===== src/rtl/otter_cu_fsm_mc_if.sv =====
// otter_cu_fsm_mc_if: IR fields, handshakes and enables between the OTTER control FSM and its datapath.
interface otter_cu_fsm_mc_if;
    logic [6:0] IR_OPCODE;
    logic [2:0] IR_FUNCT;
    logic       IR_25;
    logic       MD_DONE;
    logic       INTR;
    logic       MIE;
    logic       PC_WE;
    logic       RF_WE;
    logic       MEM_RDEN1;
    logic       MEM_RDEN2;
    logic       MEM_WE2;
    logic       CSR_WE;
    logic       MD_START;
    logic       MRET_EXEC;
    logic       INT_TAKEN;
    logic       ILLEGAL;
    logic [2:0] DBG_STATE;
    modport master (
        input  IR_OPCODE, IR_FUNCT, IR_25, MD_DONE, INTR, MIE,
        output PC_WE, RF_WE, MEM_RDEN1, MEM_RDEN2, MEM_WE2, CSR_WE,
               MD_START, MRET_EXEC, INT_TAKEN, ILLEGAL, DBG_STATE
    );
    modport slave (
        output IR_OPCODE, IR_FUNCT, IR_25, MD_DONE, INTR, MIE,
        input  PC_WE, RF_WE, MEM_RDEN1, MEM_RDEN2, MEM_WE2, CSR_WE,
               MD_START, MRET_EXEC, INT_TAKEN, ILLEGAL, DBG_STATE
    );
endinterface


===== src/rtl/otter_cu_fsm_mc.sv =====
// otter_cu_fsm_mc: multicycle OTTER control FSM with memory-latency counting and mul/div wait.
// Define CU_INTR_EN to take interrupts at instruction completion.
module otter_cu_fsm_mc #(
    parameter int MEM_LAT = 1,
    parameter int MD_EN   = 1
) (
    input  logic               CLK,
    input  logic               RST_N,
    otter_cu_fsm_mc_if.master  bus
);
    typedef enum logic [2:0] {FETCH = 3'd0, DECODE = 3'd1, WB = 3'd2, MD_WAIT = 3'd3, INTRPT = 3'd4} state_t;
    localparam logic [3:0] LAST = 4'(MEM_LAT - 1);

    state_t     state, next_state;
    logic [3:0] cnt, cnt_next;
    logic       pc, rf, rd1, rd2, we2, csr, mds, mret, int_t, ill, done, no_int, take_int, last;

`ifdef CU_INTR_EN
    assign take_int = bus.INTR & bus.MIE;
`else
    logic unused_intr;
    assign take_int = 1'b0;
    assign unused_intr = bus.INTR ^ bus.MIE;
`endif

    assign last = (cnt == LAST);

    always_ff @(posedge CLK) begin
        if (!RST_N) begin
            state <= FETCH;
            cnt   <= '0;
        end else begin
            state <= next_state;
            cnt   <= cnt_next;
        end
    end

    always_comb begin
        next_state = state;
        cnt_next   = cnt;
        {pc, rf, rd1, rd2, we2, csr, mds, mret, int_t, ill, done, no_int} = '0;
        case (state)
            FETCH: begin
                rd1        = 1'b1;
                cnt_next   = last ? 4'd0 : cnt + 4'd1;
                next_state = last ? DECODE : FETCH;
            end
            DECODE: case (bus.IR_OPCODE)
                7'b0000011: begin
                    rd2        = 1'b1;
                    next_state = WB;
                end
                7'b0100011: {we2, pc, done} = 3'b111;
                7'b1100011: {pc, done} = 2'b11;
                7'b0110011, 7'b0010011, 7'b0110111, 7'b0010111, 7'b1101111, 7'b1100111:
                    if (bus.IR_OPCODE == 7'b0110011 && bus.IR_25 && MD_EN != 0) begin
                        mds        = 1'b1;
                        next_state = MD_WAIT;
                    end else begin
                        {rf, pc, done} = 3'b111;
                    end
                7'b1110011: begin
                    {pc, done} = 2'b11;
                    csr        = bus.IR_FUNCT != 3'b000;
                    rf         = bus.IR_FUNCT != 3'b000;
                    mret       = bus.IR_FUNCT == 3'b000;
                    no_int     = bus.IR_FUNCT == 3'b000;
                end
                default: {ill, pc, done, no_int} = 4'b1111;
            endcase
            WB: begin
                cnt_next       = last ? 4'd0 : cnt + 4'd1;
                {rf, pc, done} = {3{last}};
            end
            MD_WAIT: {rf, pc, done} = {3{bus.MD_DONE}};
            INTRPT: begin
                {int_t, pc} = 2'b11;
                next_state  = FETCH;
            end
            default: next_state = FETCH;
        endcase
        if (done) next_state = (take_int && !no_int) ? INTRPT : FETCH;
    end

    // Reset gates every output so nothing fires while the FSM is being forced back to FETCH.
    assign bus.PC_WE     = RST_N & pc;
    assign bus.RF_WE     = RST_N & rf;
    assign bus.MEM_RDEN1 = RST_N & rd1;
    assign bus.MEM_RDEN2 = RST_N & rd2;
    assign bus.MEM_WE2   = RST_N & we2;
    assign bus.CSR_WE    = RST_N & csr;
    assign bus.MD_START  = RST_N & mds;
    assign bus.MRET_EXEC = RST_N & mret;
    assign bus.INT_TAKEN = RST_N & int_t;
    assign bus.ILLEGAL   = RST_N & ill;
    assign bus.DBG_STATE = {3{RST_N}} & state;
endmodule


===== src/flat_wrapper.sv =====
// flat-port wrapper written by rule: the top's interface ports become plain ports
module otter_cu_fsm_mc_flat 
#(
    parameter int MEM_LAT = 1,
    parameter int MD_EN   = 1
)
  (CLK, RST_N, bus_IR_OPCODE, bus_IR_FUNCT, bus_IR_25, bus_MD_DONE, bus_INTR, bus_MIE, bus_PC_WE, bus_RF_WE, bus_MEM_RDEN1, bus_MEM_RDEN2, bus_MEM_WE2, bus_CSR_WE, bus_MD_START, bus_MRET_EXEC, bus_INT_TAKEN, bus_ILLEGAL, bus_DBG_STATE);
  otter_cu_fsm_mc_if bus_i ();
  input  logic CLK;
  input  logic RST_N;
  input wire logic [$bits(bus_i.IR_OPCODE)-1:0] bus_IR_OPCODE;
  input wire logic [$bits(bus_i.IR_FUNCT)-1:0] bus_IR_FUNCT;
  input wire logic [$bits(bus_i.IR_25)-1:0] bus_IR_25;
  input wire logic [$bits(bus_i.MD_DONE)-1:0] bus_MD_DONE;
  input wire logic [$bits(bus_i.INTR)-1:0] bus_INTR;
  input wire logic [$bits(bus_i.MIE)-1:0] bus_MIE;
  output wire logic [$bits(bus_i.PC_WE)-1:0] bus_PC_WE;
  output wire logic [$bits(bus_i.RF_WE)-1:0] bus_RF_WE;
  output wire logic [$bits(bus_i.MEM_RDEN1)-1:0] bus_MEM_RDEN1;
  output wire logic [$bits(bus_i.MEM_RDEN2)-1:0] bus_MEM_RDEN2;
  output wire logic [$bits(bus_i.MEM_WE2)-1:0] bus_MEM_WE2;
  output wire logic [$bits(bus_i.CSR_WE)-1:0] bus_CSR_WE;
  output wire logic [$bits(bus_i.MD_START)-1:0] bus_MD_START;
  output wire logic [$bits(bus_i.MRET_EXEC)-1:0] bus_MRET_EXEC;
  output wire logic [$bits(bus_i.INT_TAKEN)-1:0] bus_INT_TAKEN;
  output wire logic [$bits(bus_i.ILLEGAL)-1:0] bus_ILLEGAL;
  output wire logic [$bits(bus_i.DBG_STATE)-1:0] bus_DBG_STATE;
  assign bus_i.IR_OPCODE = bus_IR_OPCODE;
  assign bus_i.IR_FUNCT = bus_IR_FUNCT;
  assign bus_i.IR_25 = bus_IR_25;
  assign bus_i.MD_DONE = bus_MD_DONE;
  assign bus_i.INTR = bus_INTR;
  assign bus_i.MIE = bus_MIE;
  assign bus_PC_WE = bus_i.PC_WE;
  assign bus_RF_WE = bus_i.RF_WE;
  assign bus_MEM_RDEN1 = bus_i.MEM_RDEN1;
  assign bus_MEM_RDEN2 = bus_i.MEM_RDEN2;
  assign bus_MEM_WE2 = bus_i.MEM_WE2;
  assign bus_CSR_WE = bus_i.CSR_WE;
  assign bus_MD_START = bus_i.MD_START;
  assign bus_MRET_EXEC = bus_i.MRET_EXEC;
  assign bus_INT_TAKEN = bus_i.INT_TAKEN;
  assign bus_ILLEGAL = bus_i.ILLEGAL;
  assign bus_DBG_STATE = bus_i.DBG_STATE;
  otter_cu_fsm_mc #(.MEM_LAT(MEM_LAT), .MD_EN(MD_EN)) u_core (.CLK(CLK), .RST_N(RST_N), .bus(bus_i));
endmodule

===== config.mk =====
export PLATFORM = asap7
export DESIGN_NAME = otter_cu_fsm_mc_flat
export DESIGN_NICKNAME = d
export VERILOG_FILES = /design/src/rtl/otter_cu_fsm_mc_if.sv /design/src/rtl/otter_cu_fsm_mc.sv /design/src/flat_wrapper.sv
export SDC_FILE = /design/constraint.sdc
export NUM_CORES = 1
export LEC_CHECK = 0
export ABC_CLOCK_PERIOD_IN_PS = 170
export BUFFER_PORTS_ARGS = -buffer_cell BUFx2_ASAP7_75t_R
export CAP_MARGIN = 20
export CORE_MARGIN = 2.5
export CORE_UTILIZATION = 41
export CORNER = BC
export DETAILED_ROUTE_END_ITERATION = 12
export GPL_TIMING_DRIVEN = 0
export PLACE_DENSITY = 0.75
export SETUP_SLACK_MARGIN = 2.0
export SYNTH_ARGS = -nofsm -noshare
export SYNTH_HDL_FRONTEND = slang
export SYNTH_SLANG_ARGS = --single-unit

===== constraint.sdc =====
# times in ps, capacitances in fF
create_clock -name CLK -period 170 [get_ports CLK]
set_clock_uncertainty 5 [all_clocks]
set_input_delay 17 -clock CLK [delete_from_list [all_inputs] [get_ports CLK]]
set_output_delay 17 -clock CLK [all_outputs]
set_load 0.5 [all_outputs]

===== asap7_excerpts/config.mk =====
# Some lines of asap7/config.mk
# A value set with ?= is a default, which the design's own settings replace.
export DONT_USE_CELLS          = *x1p*_ASAP7* *xp*_ASAP7*
export DONT_USE_CELLS          += SDF* ICG*
export MIN_ROUTING_LAYER       ?= M2
export MIN_CLK_ROUTING_LAYER   ?= M4
export MAX_ROUTING_LAYER       ?= M7

===== asap7_excerpts/tech.lef =====
# Some lines of asap7/lef/asap7_tech_1x_201209.lef
LAYER M2
  TYPE ROUTING ;
  DIRECTION HORIZONTAL ;
  WIDTH 0.018 ;
  PITCH 0.045 0.036 ;
END M2
LAYER M3
  TYPE ROUTING ;
  DIRECTION VERTICAL ;
  PITCH 0.036 ;
  WIDTH 0.018 ;
END M3
LAYER M4
  TYPE ROUTING ;
  DIRECTION HORIZONTAL ;
  PITCH 0.048 ;
  WIDTH 0.024 ;
END M4
LAYER M5
  TYPE ROUTING ;
  DIRECTION VERTICAL ;
  PITCH 0.048 ;
  WIDTH 0.024 ;
END M5
LAYER M6
  TYPE ROUTING ;
  DIRECTION HORIZONTAL ;
  PITCH 0.064 ;
  WIDTH 0.032 ;
END M6
LAYER M7
  TYPE ROUTING ;
  DIRECTION VERTICAL ;
  PITCH 0.064 ;
  WIDTH 0.032 ;
  TYPE ROUTING ;
  DIRECTION VERTICAL ;
END M7
# Some lines of asap7/lef/asap7sc7p5t_28_R_1x_220121a.lef
SITE asap7sc7p5t
  CLASS CORE ;
  SIZE 0.054 BY 0.270 ;
END asap7sc7p5t

===== asap7_excerpts/setRC.tcl =====
# Some lines of asap7/setRC.tcl
# kohm/um and fF/um, for estimates until the routed wires are extracted.
set_layer_rc -layer M2 -resistance 4.62311E-02 -capacitance 1.84542E-01
set_layer_rc -layer M3 -resistance 3.63251E-02 -capacitance 1.53955E-01
set_layer_rc -layer M4 -resistance 2.03083E-02 -capacitance 1.89434E-01
set_layer_rc -layer M5 -resistance 1.93005E-02 -capacitance 1.71593E-01
set_layer_rc -layer M6 -resistance 1.18619E-02 -capacitance 1.76146E-01
set_layer_rc -layer M7 -resistance 1.25311E-02 -capacitance 1.47030E-01
set_wire_rc -signal -resistance 3.23151E-02 -capacitance 1.73323E-01
set_wire_rc -clock -resistance 5.13971E-02 -capacitance 1.44549E-01

===== asap7_excerpts/cells.lib =====
/* Parts of the Liberty data used for synthesis and timing (excerpt, values as in the source).
   Cells: for some kinds of gate, the type with the most total area after synthesis of the first
   run. Some cells of the worst setup path after layout of the first run are included. Some of that
   path's arcs have their delay table, with only the index points near the path's slews and loads.
   Of an arc's conditions, only those that set its delay on the path are kept. Units and nominal
   conditions, the same in each file, are given once. Everything else is left out. */
/* asap7/lib/NLDM/asap7sc7p5t_AO_RVT_FF_nldm_211120.lib.gz */
library (asap7sc7p5t_AO_RVT_FF_nldm_211120) {
  delay_model : table_lookup;
  capacitive_load_unit (1,ff);
  leakage_power_unit : "1pW";
  time_unit : "1ps";
  voltage_unit : "1V";
  nom_temperature : 0;
  nom_voltage : 0.77;
  operating_conditions (PVT_0P77V_0C) {
    process : 1;
    temperature : 0;
    voltage : 0.77;
  }
  lu_table_template (delay_template_7x7_x1) {
    variable_1 : input_net_transition;
    variable_2 : total_output_net_capacitance;
  }
  cell (AO21x2_ASAP7_75t_R) {
    area : 0.10206;
    pin (Y) {
      direction : output;
      function : "(A1 * A2) + (B)";
      timing () {
        related_pin : "B";
        timing_sense : positive_unate;
        timing_type : combinational;
        when : "(!A1 * A2)";
        cell_rise (delay_template_7x7_x1) {
          index_1 ("10, 20");
          index_2 ("1.44, 2.88");
          values ( \
            "13.3961, 15.6574", \
            "15.9764, 18.2653" \
          );
        }
      }
    }
    pin (A1) {
      direction : input;
      capacitance : 0.619635;
    }
    pin (A2) {
      direction : input;
      capacitance : 0.635558;
    }
    pin (B) {
      direction : input;
      capacitance : 0.635811;
    }
  }
}
/* asap7/lib/NLDM/asap7sc7p5t_INVBUF_RVT_FF_nldm_220122.lib.gz */
library (asap7sc7p5t_INVBUF_RVT_FF_nldm_211120) {
  lu_table_template (delay_template_7x7_x1) {
    variable_1 : input_net_transition;
    variable_2 : total_output_net_capacitance;
  }
  cell (BUFx3_ASAP7_75t_R) {
    area : 0.08748;
    pin (Y) {
      direction : output;
      function : "A";
      timing () {
        related_pin : "A";
        timing_sense : positive_unate;
        timing_type : combinational;
        cell_rise (delay_template_7x7_x1) {
          index_1 ("5, 10, 20");
          index_2 ("1.44, 2.88, 5.76");
          values ( \
            "11.5991, 13.2707, 16.1685", \
            "13.1278, 14.7776, 17.6644", \
            "15.8255, 17.495, 20.3944" \
          );
        }
      }
    }
    pin (A) {
      direction : input;
      capacitance : 0.693513;
    }
  }
  cell (BUFx6f_ASAP7_75t_R) {
    area : 0.1458;
    pin (Y) {
      direction : output;
      function : "A";
      timing () {
        related_pin : "A";
        timing_sense : positive_unate;
        timing_type : combinational;
        cell_fall (delay_template_7x7_x1) {
          index_1 ("10, 20, 40");
          index_2 ("2.88, 5.76");
          values ( \
            "13.3651, 14.9841", \
            "16.4406, 18.0847", \
            "20.8547, 22.59" \
          );
        }
      }
    }
    pin (A) {
      direction : input;
      capacitance : 1.33316;
    }
  }
  cell (INVx6_ASAP7_75t_R) {
    area : 0.11664;
    pin (Y) {
      direction : output;
      function : "!A";
      timing () {
        related_pin : "A";
        timing_sense : negative_unate;
        timing_type : combinational;
        cell_rise (delay_template_7x7_x1) {
          index_1 ("5, 10, 20");
          index_2 ("5.76, 11.52");
          values ( \
            "5.78069, 8.4546", \
            "7.34842, 10.0956", \
            "9.58456, 13.2167" \
          );
        }
      }
    }
    pin (A) {
      direction : input;
      capacitance : 3.86653;
    }
  }
}
/* asap7/lib/NLDM/asap7sc7p5t_OA_RVT_FF_nldm_211120.lib.gz */
library (asap7sc7p5t_OA_RVT_FF_nldm_211120) {
  cell (OAI21x1_ASAP7_75t_R) {
    area : 0.11664;
    leakage_power () {
      value : 91.5746;
    }
    pin (Y) {
      direction : output;
      function : "(!A1 * !A2) + (!B)";
    }
    pin (A1) {
      direction : input;
      capacitance : 1.23921;
    }
    pin (A2) {
      direction : input;
      capacitance : 1.07892;
    }
    pin (B) {
      direction : input;
      capacitance : 1.37889;
    }
  }
}
/* asap7/lib/NLDM/asap7sc7p5t_SIMPLE_RVT_FF_nldm_211120.lib.gz */
library (asap7sc7p5t_SIMPLE_RVT_FF_nldm_250407) {
  lu_table_template (delay_template_7x7) {
    variable_1 : input_net_transition;
    variable_2 : total_output_net_capacitance;
  }
  cell (AND2x4_ASAP7_75t_R) {
    area : 0.1458;
    pin (Y) {
      direction : output;
      function : "(A * B)";
      timing () {
        related_pin : "A";
        timing_sense : positive_unate;
        timing_type : combinational;
        cell_rise (delay_template_7x7) {
          index_1 ("5, 10, 20");
          index_2 ("2.88, 5.76");
          values ( \
            "14.1591, 16.6576", \
            "15.1338, 17.6328", \
            "16.8354, 19.3491" \
          );
        }
      }
    }
    pin (A) {
      direction : input;
      capacitance : 1.12829;
    }
    pin (B) {
      direction : input;
      capacitance : 1.0873;
    }
  }
  cell (AND3x1_ASAP7_75t_R) {
    area : 0.08748;
    cell_leakage_power : 64.4823;
    leakage_power () {
      value : 64.4823;
    }
    pin (Y) {
      direction : output;
      function : "(A * B * C)";
    }
    pin (A) {
      direction : input;
      capacitance : 0.653322;
    }
    pin (B) {
      direction : input;
      capacitance : 0.612447;
    }
    pin (C) {
      direction : input;
      capacitance : 0.645417;
    }
  }
  cell (AND4x2_ASAP7_75t_R) {
    area : 0.11664;
    pin (Y) {
      direction : output;
      function : "(A * B * C * D)";
      timing () {
        related_pin : "C";
        timing_sense : positive_unate;
        timing_type : combinational;
        cell_rise (delay_template_7x7) {
          index_1 ("10, 20");
          index_2 ("1.44, 2.88, 5.76");
          values ( \
            "26.7633, 30.035, 35.3594", \
            "28.2123, 31.4812, 36.802" \
          );
        }
      }
    }
    pin (A) {
      direction : input;
      capacitance : 0.656848;
    }
    pin (B) {
      direction : input;
      capacitance : 0.613642;
    }
    pin (C) {
      direction : input;
      capacitance : 0.611367;
    }
    pin (D) {
      direction : input;
      capacitance : 0.629098;
    }
  }
}
/* asap7/lib/NLDM/asap7sc7p5t_SEQ_RVT_FF_nldm_220123.lib */
library (asap7sc7p5t_SEQ_RVT_FF_nldm_220123) {
  lu_table_template (delay_template_7x7) {
    variable_1 : input_net_transition;
    variable_2 : total_output_net_capacitance;
  }
  cell (DFFHQNx1_ASAP7_75t_R) {
    area : 0.2916;
    leakage_power () {
      value : 150.698;
    }
    pin (QN) {
      direction : output;
      function : "IQN";
      timing () {
        related_pin : "CLK";
        timing_sense : non_unate;
        timing_type : rising_edge;
        cell_fall (delay_template_7x7) {
          index_1 ("5, 10");
          index_2 ("0.72, 1.44, 2.88");
          values ( \
            "32.221, 35.789, 41.5655", \
            "33.746, 37.3171, 43.095" \
          );
        }
      }
    }
    pin (CLK) {
      direction : input;
      capacitance : 0.52201;
    }
    pin (D) {
      direction : input;
      capacitance : 0.62135;
    }
    ff (IQN,IQNN) {
      clocked_on : "CLK";
      next_state : "!D";
    }
  }
}

The excerpt's cells in the synthesized netlist of the first run
- cells by type (cell type ; count ; area (um2)):
    DFFHQNx1 ; 6 ; 1.750
    AND3x1 ; 10 ; 0.875
    OAI21x1 ; 4 ; 0.467
    AND4x2 ; 3 ; 0.350
    AND2x4 ; 1 ; 0.146
    BUFx6f ; 1 ; 0.146
    AO21x2 ; 1 ; 0.102
    other types (16) ; 43 ; 3.616
    total ; 69 ; 7.450

Cell delays on the worst setup path of the routed design of the first run
Extracted parasitics: loads include the wires, and delays are computed at the effective capacitance, not at the whole load.
- path type: flip-flop to output port
- launch clock arrival: 26.3 ps
- arcs (cell type ; timing arc ; transitions ; wire delay to the input (ps) ; slew at the input (ps) ; load capacitance (fF) ; cell delay (ps)):
    DFFHQNx1 ; CLK->QN ; rise->fall ; 0.0 ; 9.0 ; 1.41 ; 36.8
    BUFx6f ; A->Y ; fall->fall ; 0.1 ; 17.2 ; 4.80 ; 16.5
    INVx6 ; A->Y ; fall->rise ; 0.5 ; 8.3 ; 2.24 ; 5.1
    AND2x4 ; A->Y ; rise->rise ; 0.3 ; 4.9 ; 2.01 ; 13.3
    AND3x4 ; B->Y ; rise->rise ; 0.1 ; 7.4 ; 3.24 ; 21.0
    AND4x2 ; C->Y ; rise->rise ; 0.5 ; 11.3 ; 1.49 ; 27.0
    AO21x2 ; B->Y ; rise->rise ; 0.1 ; 12.0 ; 0.89 ; 13.0
    BUFx3 ; A->Y ; rise->rise ; 0.1 ; 7.1 ; 1.02 ; 11.7
- arrival time: 172.8 ps
- data required time: 148.0 ps
- setup slack: -24.8 ps

==> results of run 1 <==
## worst paths after layout
path                   start         endpoint  slack (ps)  cells after the start
max          u_core.state[0]        bus_RF_WE         -25                      7
min                    RST_N  u_core.state[0]          15                      2
max reg2reg  u_core.state[0]    u_core.cnt[2]          -2                      7
min reg2reg    u_core.cnt[1]    u_core.cnt[1]          52                      3
## per-stage QoR
step / cells / cell area (um^2) / utilization / setup TNS, ps
after floorplan: 70 / 7.494 / - / 0
after global routing: 138 / 11.80 / 0.6915 / -160.6
after CTS: 135 / 11.46 / 0.6718 / -106.5
final: 138 / 11.80 / 0.6915 / -121.2
after detailed placement: 124 / 10.12 / 0.5932 / -32.60
after global placement: 124 / 10.12 / 0.5932 / -30.28
## power by group
group | switching, W | internal [W]
sequential | 0.00000906 | 0.0000685
clock | 0.0000188 | 0.0000234
combinational | 0.0000742 | 0.000104
total | 0.000102 | 0.000196
## kinds of logic (layout without fill, tap and decap cells)
| kind of cell | Yosys count | after routing |
|---|---|---|
| and+or+nand+nor | 34 | 34 |
| AOI/OAI and AO/OA | 13 | 13 |
| DFF | 6 | 6 |
| other | 1 | 2 |
| xor gates and xnor gates | 1 | 1 |
| buffers and inverters | 14 | 52 |
## metal layers
layer,GRT usage,part of all wire,vias up,wire length [um]
M4,0.02797,0.15,12,34
M1,-,-,315,-
M3,0.05700,0.45,52,100
M7,0,0,-,0
M2,0.05378,0.33,388,74
M6,0,0,0,0
M5,0.01602,0.059,0,13
## final cells by class
class / instances / area (um^2)
inverter: 10 / 0.5103
timing repair buffer: 35 / 2.829
tie: 2 / 0.08748
sequential: 6 / 1.764
multi-input combinational: 48 / 5.147
fill: 100 / 5.263
buffer: 4 / 0.3645
tap: 30 / 0.8748
clock buffer: 3 / 0.2187
## registers in the layout, summed over array words and instances, names as in the netlist
name	count
u_core.state	2
u_core.cnt	4
## cell usage in the layout, fill, tap and decap left out, drive strengths merged
cell type,Yosys,final
AND2,7,7
AND3,10,10
AND4,5,5
AND5,2,2
AO21,3,3
BUF,4,42
DFFHQN,6,6
INV,10,10
NAND2,3,3
NOR2,3,3
OA21,3,3
OA211,3,3
OAI21,4,4
OR3,3,3
OR4,1,1
TIELO,1,2
XOR2,1,1
## timing repair
action,in CTS,in global routing
gates resized for setup,14,2
setup buffers,8,3
endpoints found under the hold margin,0,0
setup endpoints to repair,10,12
pin swaps,2,1
==> flow_metrics.env, run 1 <==
export IMPL_status="finished with violations"
export IMPL_failed_checks="negative setup slack"
export IMPL_finalHoldViolations=0
export IMPL_crit_chain="BUFx6f > INVx6 > AND2x4 > AND3x4 > AND4x2 > AO21x2 > BUFx3"
export IMPL_grt_pass1_vias=770
export IMPL_worstSetupStartpointType="register"
export IMPL_root_buffer="BUFx2"
export IMPL_synthSimpleGateAreaFrac=0.4403
export IMPL_critical_path_buf_inv_count=3
export IMPL_die_y_um=9.262
export IMPL_powerDensity_mw_per_mm2=25280
export IMPL_wl_um=222
export IMPL_dp_hpwl_um=172.9
export IMPL_synth_cells=69
export IMPL_cp_slowest_cell="DFFHQNx1"
export IMPL_synthAdderAreaFrac=0
export IMPL_cts_tree="built"
export IMPL_initial_core_util=0.4367
export IMPL_synth_xor_area_frac=0.02153
export IMPL_dr_first_iter_drc_count=16
export IMPL_drt_pass1_iter_count=2
export IMPL_antenna_cells=0
export IMPL_clockBufferDepth=2
export IMPL_max_slew_margin=0.9095
export IMPL_vias_per_cell=5.558
export IMPL_fmax_mhz=5134
export IMPL_detail_route_antenna_nets=0
export IMPL_rows=15
export IMPL_p_total_w=0.0002982
export IMPL_drc_errors=0
export IMPL_setup_viol=9
export IMPL_ys_warn_count=1
export IMPL_synth_comb_area_leader="simple AND/OR/NAND/NOR gates"
export IMPL_dp_slack_ps=-15.94
export IMPL_rsz0062_at_grt="true"
export IMPL_fin_ws_ps=-24.79
export IMPL_grt_max_degree=11
export IMPL_synth_cell_type_count=23
export IMPL_ys_async_sr_fraction=0
export IMPL_cts_max_level=1
export IMPL_post_route_period_util=1.146
export IMPL_die_area_um2=85.78
export IMPL_vias=767
export IMPL_leakagePower_nw=8.507
export IMPL_clk_pin_slew_worst_paths_ps=9
export IMPL_cts_buffers=3
export IMPL_coreArea_um2=17.06
export IMPL_syn_area_um2=7.450
export IMPL_hold_class="in2reg"
export IMPL_fp_dieW_um=9.262
export IMPL_ys_ff_latch=6
export IMPL_hold_buffers=0
export IMPL_final_min_clock_period_ps=194.8
export IMPL_ir_drop_uv=8391
export IMPL_required_ps=148
export IMPL_cap_violations=0
export IMPL_grt_use_total=0.03124
export IMPL_synth_top_area_cell="DFFHQNx1"
export IMPL_yosysMostFrequentCell="AND3x1"
export IMPL_ys_seq_area_frac=0.2348
export IMPL_crit_family="simple AND/OR/NAND/NOR gates"
export IMPL_wl_per_cell_um=1.609
export IMPL_slew_violations=0
export IMPL_final_nets=126
export IMPL_worstSkewPairLatency_ps=26
export IMPL_ios=29
export IMPL_grt_pass1_wl_um=343
export IMPL_port_buffers=24
export IMPL_path_class="reg2out"
export IMPL_whs_ps=15.41
export IMPL_critPathMaxStageDelay_ps=37
export IMPL_cp_end_kind="output pin"
export IMPL_synth_compound_area_frac=0.1879
export IMPL_critPathMaxFanout=4
export IMPL_arrival_ps=173
export IMPL_yosysTopAreaCellShare=0.2348
export IMPL_cts_num_sinks=6
export IMPL_grt_overflow_total=0
export IMPL_place_congestion=0.4782
export IMPL_drive_gt1_frac=0.6019
export IMPL_avgSynthCellArea_um2=0.1080
export IMPL_area_growth_pct=58.32
export IMPL_synth_flop_cell="DFFHQNx1"
export IMPL_synth_common_cells="10 x AND3x1, 9 x INVx1, 6 x AND2x2, 6 x DFFHQNx1, 4 x OAI21x1"
export IMPL_synthTopCellsByArea="DFFHQNx1 23%, AND3x1 12%, AND2x2 7.0%"
export IMPL_worst_pin_slew_ps=28.97
(Power assumes the default switching activity.)
==> run 2, diff against run 1 <==
--- a/config.mk
+++ b/config.mk
@@ -14,7 +14,7 @@
 export DETAILED_ROUTE_END_ITERATION = 12
 export GPL_TIMING_DRIVEN = 0
 export PLACE_DENSITY = 0.75
-export SETUP_SLACK_MARGIN = 2.0
+export SETUP_SLACK_MARGIN = 20.0
 export SYNTH_ARGS = -nofsm -noshare
 export SYNTH_HDL_FRONTEND = slang
 export SYNTH_SLANG_ARGS = --single-unit
==> run 2 against run 1 <==
Core utilization rose by 3.6 points. Critical path depth unchanged. Final cell count increased by 1.4%. Via count fell by 0.65%. Highest routed layer unchanged. The flow still finishes with violations (negative setup slack). First-iteration DRC count did not move. Clock power about the same. Global-route usage about the same.
==> flow_metrics.env, run 2 (synthesis results as in run 1) <==
export IMPL_hp_start="RST_N"
export IMPL_root_buffer="BUFx2"
export IMPL_grt_max_degree=11
export IMPL_critical_path_buf_inv_count=3
export IMPL_drive_gt1_frac=0.6273
export IMPL_required_ps=148
export IMPL_final_nets=128
export IMPL_final_common_cell="BUFx2"
export IMPL_hold_buffers=0
export IMPL_coreArea_um2=17.06
export IMPL_wl_per_cell_um=1.643
export IMPL_setup_viol=7
export IMPL_grt_use_total=0.03156
export IMPL_final_min_clock_period_ps=194.2
export IMPL_worstSkewPairLatency_ps=26
export IMPL_fp_dieW_um=9.262
export IMPL_crit_family="simple AND/OR/NAND/NOR gates"
export IMPL_rsz0062_at_grt="true"
export IMPL_cap_violations=0
export IMPL_cts_buffers=3
export IMPL_multiInputGateArea_um2=5.205
export IMPL_p_total_w=0.0003346
export IMPL_drc_errors=0
export IMPL_routed_wl_m4_um=38
export IMPL_whs_ps=16.06
export IMPL_cts_max_level=1
export IMPL_hold_class="in2reg"
export IMPL_worstSetupStartpointType="register"
export IMPL_fill_cells=95
export IMPL_area_growth_pct=66.54
export IMPL_ir_drop_uv=10850
export IMPL_dp_slack_ps=-5.671
export IMPL_r2r_end="u_core.state[1]"
export IMPL_final_cell_mix="22 x BUFx2, 15 x BUFx3, 9 x AND3x1"
export IMPL_largest_reg_flops=4
export IMPL_dr_first_iter_drc_count=16
export IMPL_critPathMaxStageDelay_ps=37
export IMPL_cp_end_kind="output pin"
export IMPL_port_buffers=24
export IMPL_rr_startpoint="u_core.cnt[1]"
export IMPL_critPathMaxFanout=3
export IMPL_initial_core_util=0.4367
export IMPL_fin_ws_ps=-24.17
export IMPL_die_area_um2=85.78
export IMPL_vias=762
export IMPL_grt_pass1_wl_um=351
export IMPL_max_slew_margin=0.9092
export IMPL_hold_path_depth=2
export IMPL_crit_cells=7
export IMPL_path_class="reg2out"
export IMPL_cts_tree="built"
export IMPL_fin_util=0.7274
export IMPL_largestRegisters="u_core.cnt x4, u_core.state x2"
export IMPL_die_y_um=9.262
export IMPL_detail_route_antenna_nets=0
export IMPL_dp_hpwl_um=171.1
export IMPL_top_register="u_core.cnt"
export IMPL_m3_length_um=99
export IMPL_fin_tns_setup_ps=-133.2
export IMPL_rrSetupSlack_ps=1
export IMPL_place_congestion=0.4766
export IMPL_antenna_cells=0
export IMPL_wl_m2_um=71
export IMPL_seqCellArea_um2=1.764
export IMPL_slew_violations=0
export IMPL_post_route_period_util=1.142
export IMPL_cts_num_sinks=6
export IMPL_powerDensity_mw_per_mm2=26970
export IMPL_rows=15
export IMPL_vias_per_cell=5.443
export IMPL_grt_pass1_vias=756
export IMPL_wl_um=230
export IMPL_crit_chain="BUFx6f > INVx6 > AND2x4 > AND3x4 > AND4x2 > AO21x2 > BUFx3"
export IMPL_worst_pin_slew_ps=29.07
export IMPL_arrival_ps=172
export IMPL_leakagePower_nw=9.282
export IMPL_finalHoldViolations=0
export IMPL_failed_checks="negative setup slack"
export IMPL_ios=29
export IMPL_min_to="u_core.state[0]"
export IMPL_status="finished with violations"
export IMPL_rr_worst_depth=5
export IMPL_grt_overflow_total=0
export IMPL_cp_slowest_cell="DFFHQNx1"
export IMPL_clk_pin_slew_worst_paths_ps=9
export IMPL_drt_pass1_iter_count=2
export IMPL_fmax_mhz=5150
export IMPL_clockBufferDepth=2
[run 2: cell types whose count changed in the layout (fill, tap and decap cells not counted), sizes merged]
cell	before	now
BUF	42	44
[run 2: stage by stage]
step	cells	cell area, um^2
2_1_floorplan	70	7.669
3_3_place_gp	124	10.29
3_5_place_dp	124	10.29
4_1_cts	135	11.68
5_1_grt	140	12.41
6_report	140	12.41
[run 2: layer usage]
metal	vias to the layer above	part of all wire	GRT usage
M2	381	0.31	0.05062
M5	0	0.091	0.02168
M4	13	0.17	0.03170
M3	49	0.43	0.05419
M1	319	-	-
M7	-	0	0
M6	0	0	0
[run 2: final cells by class]
| cell class | count | area share |
|---|---|---|
| buffer | 4 | 0.02938 |
| inverter | 10 | 0.04348 |
| clock buffer | 3 | 0.01763 |
| tie | 2 | 0.007051 |
| timing repair buffer | 37 | 0.2703 |
| multi-input combinational | 48 | 0.4195 |
| tap | 30 | 0.07051 |
| sequential | 6 | 0.1422 |
[run 2: how the worst max path moves through the flow]
stage,from,to,slack (ps)
floorplan,u_core.cnt[0],u_core.state[0],1
detailed placement,u_core.state[0],bus_RF_WE,-6
global route,u_core.state[0],bus_RF_WE,-27
CTS,u_core.state[0],bus_RF_WE,-23
global placement,u_core.state[0],bus_RF_WE,-5
finish,u_core.state[0],bus_RF_WE,-24
[run 2: repair_timing]
| action | in CTS | in global routing |
|---|---|---|
| setup endpoints to repair | 10 | 15 |
| pin swaps | 3 | 5 |
| hold endpoints to repair | 0 | 0 |
| gates resized for setup | 14 | 9 |
| setup buffers | 8 | 5 |
[run 2: worst register-to-register path, stage delays in order, from the launching register on]
cell	delay, ps
DFFHQNx1	44
AND4x1	32
NAND2x1	8
AO21x1	18
OA211x2	30
OA211x2	27
[run 2: where the power goes]
group / internal (W) / switching (W) / leakage, nW / total [W]
clock network: 0.0000234 / 0.0000186 / 0.130 / 0.0000420
registers: 0.0000685 / 0.00000734 / 1.02 / 0.0000759
logic: 0.000129 / 0.0000878 / 8.13 / 0.000217
==> run 3, diff against run 2 <==
==> constraint.sdc (replaced) <==
# times in ps, capacitances in fF
create_clock -name CLK -period 170 [get_ports CLK]
set_clock_uncertainty 5 [all_clocks]
set_input_delay 34 -clock CLK [delete_from_list [all_inputs] [get_ports CLK]]
set_output_delay 34 -clock CLK [all_outputs]
set_load 0.5 [all_outputs]
==> run 3 against run 2 <==
The run still ends with negative setup slack unresolved. Count of clock-buffer cells in the layout unchanged. Fmax down 7.5%. Combinational power rose by 9.2%. Non-clock buffer count rose by 1. Core utilization shrank 0.85 points. Sequential cell count unchanged. Final cell count grew 0.71%. Setup slack lost 16 ps. Critical endpoint unchanged.
==> flow_metrics.env, run 3 (synthesis results as in run 1) <==
export IMPL_ir_drop_uv=10490
export IMPL_rrSetupSlack_ps=-20
export IMPL_detail_route_antenna_nets=0
export IMPL_root_buffer="BUFx2"
export IMPL_largestRegisters="u_core.cnt x4, u_core.state x2"
export IMPL_grt_pass1_vias=795
export IMPL_drc_errors=0
export IMPL_required_ps=131
export IMPL_initial_core_util=0.4367
export IMPL_failed_checks="negative setup slack"
export IMPL_post_route_period_util=1.235
export IMPL_vias_per_cell=5.397
export IMPL_p_total_w=0.0003553
export IMPL_cts_num_sinks=6
export IMPL_die_y_um=9.262
export IMPL_worstSetupStartpointType="register"
export IMPL_ios=29
export IMPL_rows=15
export IMPL_leakagePower_nw=9.013
export IMPL_multiInputGateArea_um2=5.088
export IMPL_hold_buffers=0
export IMPL_hold_path_depth=2
export IMPL_die_area_um2=85.78
export IMPL_wl_per_cell_um=1.631
export IMPL_grt_max_degree=11
export IMPL_dr_first_iter_drc_count=49
export IMPL_cp_startpoint="u_core.state[0]"
export IMPL_grt_overflow_total=0
export IMPL_fill_cells=94
export IMPL_rr_startpoint="u_core.state[0]"
export IMPL_drt_pass1_iter_count=2
export IMPL_clockBufferDepth=2
export IMPL_rsz0062_at_grt="true"
export IMPL_clk_pin_slew_worst_paths_ps=9
export IMPL_dp_slack_ps=-33.54
export IMPL_final_nets=129
export IMPL_vias=761
export IMPL_fmax_mhz=4763
export IMPL_setup_viol=11
export IMPL_min_to="u_core.state[0]"
export IMPL_r2r_end="u_core.cnt[2]"
export IMPL_cts_max_level=1
export IMPL_port_buffers=24
export IMPL_fin_tns_setup_ps=-296.7
export IMPL_finalHoldViolations=0
export IMPL_cap_violations=0
export IMPL_fp_dieW_um=9.262
export IMPL_cts_buffers=3
export IMPL_place_congestion=0.4907
export IMPL_max_slew_margin=0.9143
export IMPL_seqCellArea_um2=1.764
export IMPL_fin_ws_ps=-39.96
export IMPL_routed_wl_m4_um=37
export IMPL_arrival_ps=171
export IMPL_antenna_cells=0
export IMPL_cp_end_kind="output pin"
export IMPL_cts_tree="built"
export IMPL_slew_violations=0
export IMPL_dp_hpwl_um=173.7
export IMPL_critPathMaxFanout=3
export IMPL_status="finished with violations"
export IMPL_path_class="reg2out"
export IMPL_final_cell_mix="25 x BUFx2, 14 x BUFx3, 9 x AND3x1"
export IMPL_grt_pass1_wl_um=376
export IMPL_grt_use_total=0.03444
export IMPL_final_common_cell="BUFx2"
export IMPL_area_growth_pct=64.59
export IMPL_largest_reg_flops=4
export IMPL_worstSkewPairLatency_ps=27
export IMPL_worst_pin_slew_ps=27.42
export IMPL_wl_m2_um=71
export IMPL_hp_start="RST_N"
export IMPL_rr_worst_depth=9
export IMPL_m3_length_um=100
export IMPL_final_min_clock_period_ps=210.0
export IMPL_coreArea_um2=17.06
export IMPL_powerDensity_mw_per_mm2=28970
export IMPL_wl_um=230
export IMPL_top_register="u_core.cnt"
export IMPL_hold_class="in2reg"
export IMPL_drive_gt1_frac=0.6306
[run 3: routing by layer]
layer | share of wire | vias up | track usage
M7 | 0 | - | 0
M6 | 0 | 0 | 0
M5 | 0.087 | 0 | 0.02356
M4 | 0.16 | 15 | 0.03124
M3 | 0.43 | 43 | 0.06193
M2 | 0.31 | 382 | 0.05500
M1 | - | 321 | -
[run 3: worst max-delay path by stage]
stage | endpoint
global route | bus_RF_WE
global placement | bus_RF_WE
detailed placement | bus_RF_WE
finish | bus_RF_WE
floorplan | bus_RF_WE
CTS | bus_RF_WE
[run 3: where the power goes]
| group | total, W | internal, W | leakage, nW | switching [W] |
|---|---|---|---|---|
| registers | 0.0000757 | 0.0000685 | 1.02 | 0.00000720 |
| clock network | 0.0000423 | 0.0000234 | 0.130 | 0.0000189 |
| logic | 0.000237 | 0.000146 | 7.86 | 0.0000913 |
[run 3: layout make-up]
type | instances | share of cell area
plain buffers | 4 | 0.02973
clock buffers | 3 | 0.01784
inverters | 10 | 0.04281
multi-input cells | 48 | 0.4150
flip-flops and latches | 6 | 0.1439
well taps | 30 | 0.07134
tie cells | 2 | 0.007134
repair buffers | 38 | 0.2723
[run 3: stage by stage]
stage | util | instances | hold slack (ps) | cell area (um^2)
after CTS | 0.7128 | 140 | 31.90 | 12.16
after global placement | 0.6068 | 124 | 42.35 | 10.35
after detailed placement | 0.6068 | 124 | 42.96 | 10.35
final | 0.7188 | 141 | 32.99 | 12.26
after global routing | 0.7188 | 141 | 33.65 | 12.26
after floorplan | - | 70 | 41.14 | 7.727
[run 3: critical path, cell delays in order, from the launching register on]
cell	delay, ps
DFFHQNx1	37
BUFx6f	16
INVx6	6
AND2x4	14
AND3x4	20
AND4x2	25
AO21x2	13
BUFx3	12
[run 3: what timing repair did]
item / CTS / global route
setup buffers: 13 / 1
gates resized for setup: 12 / 1
endpoints found under the setup margin: 13 / 16
pin swaps: 3 / 3
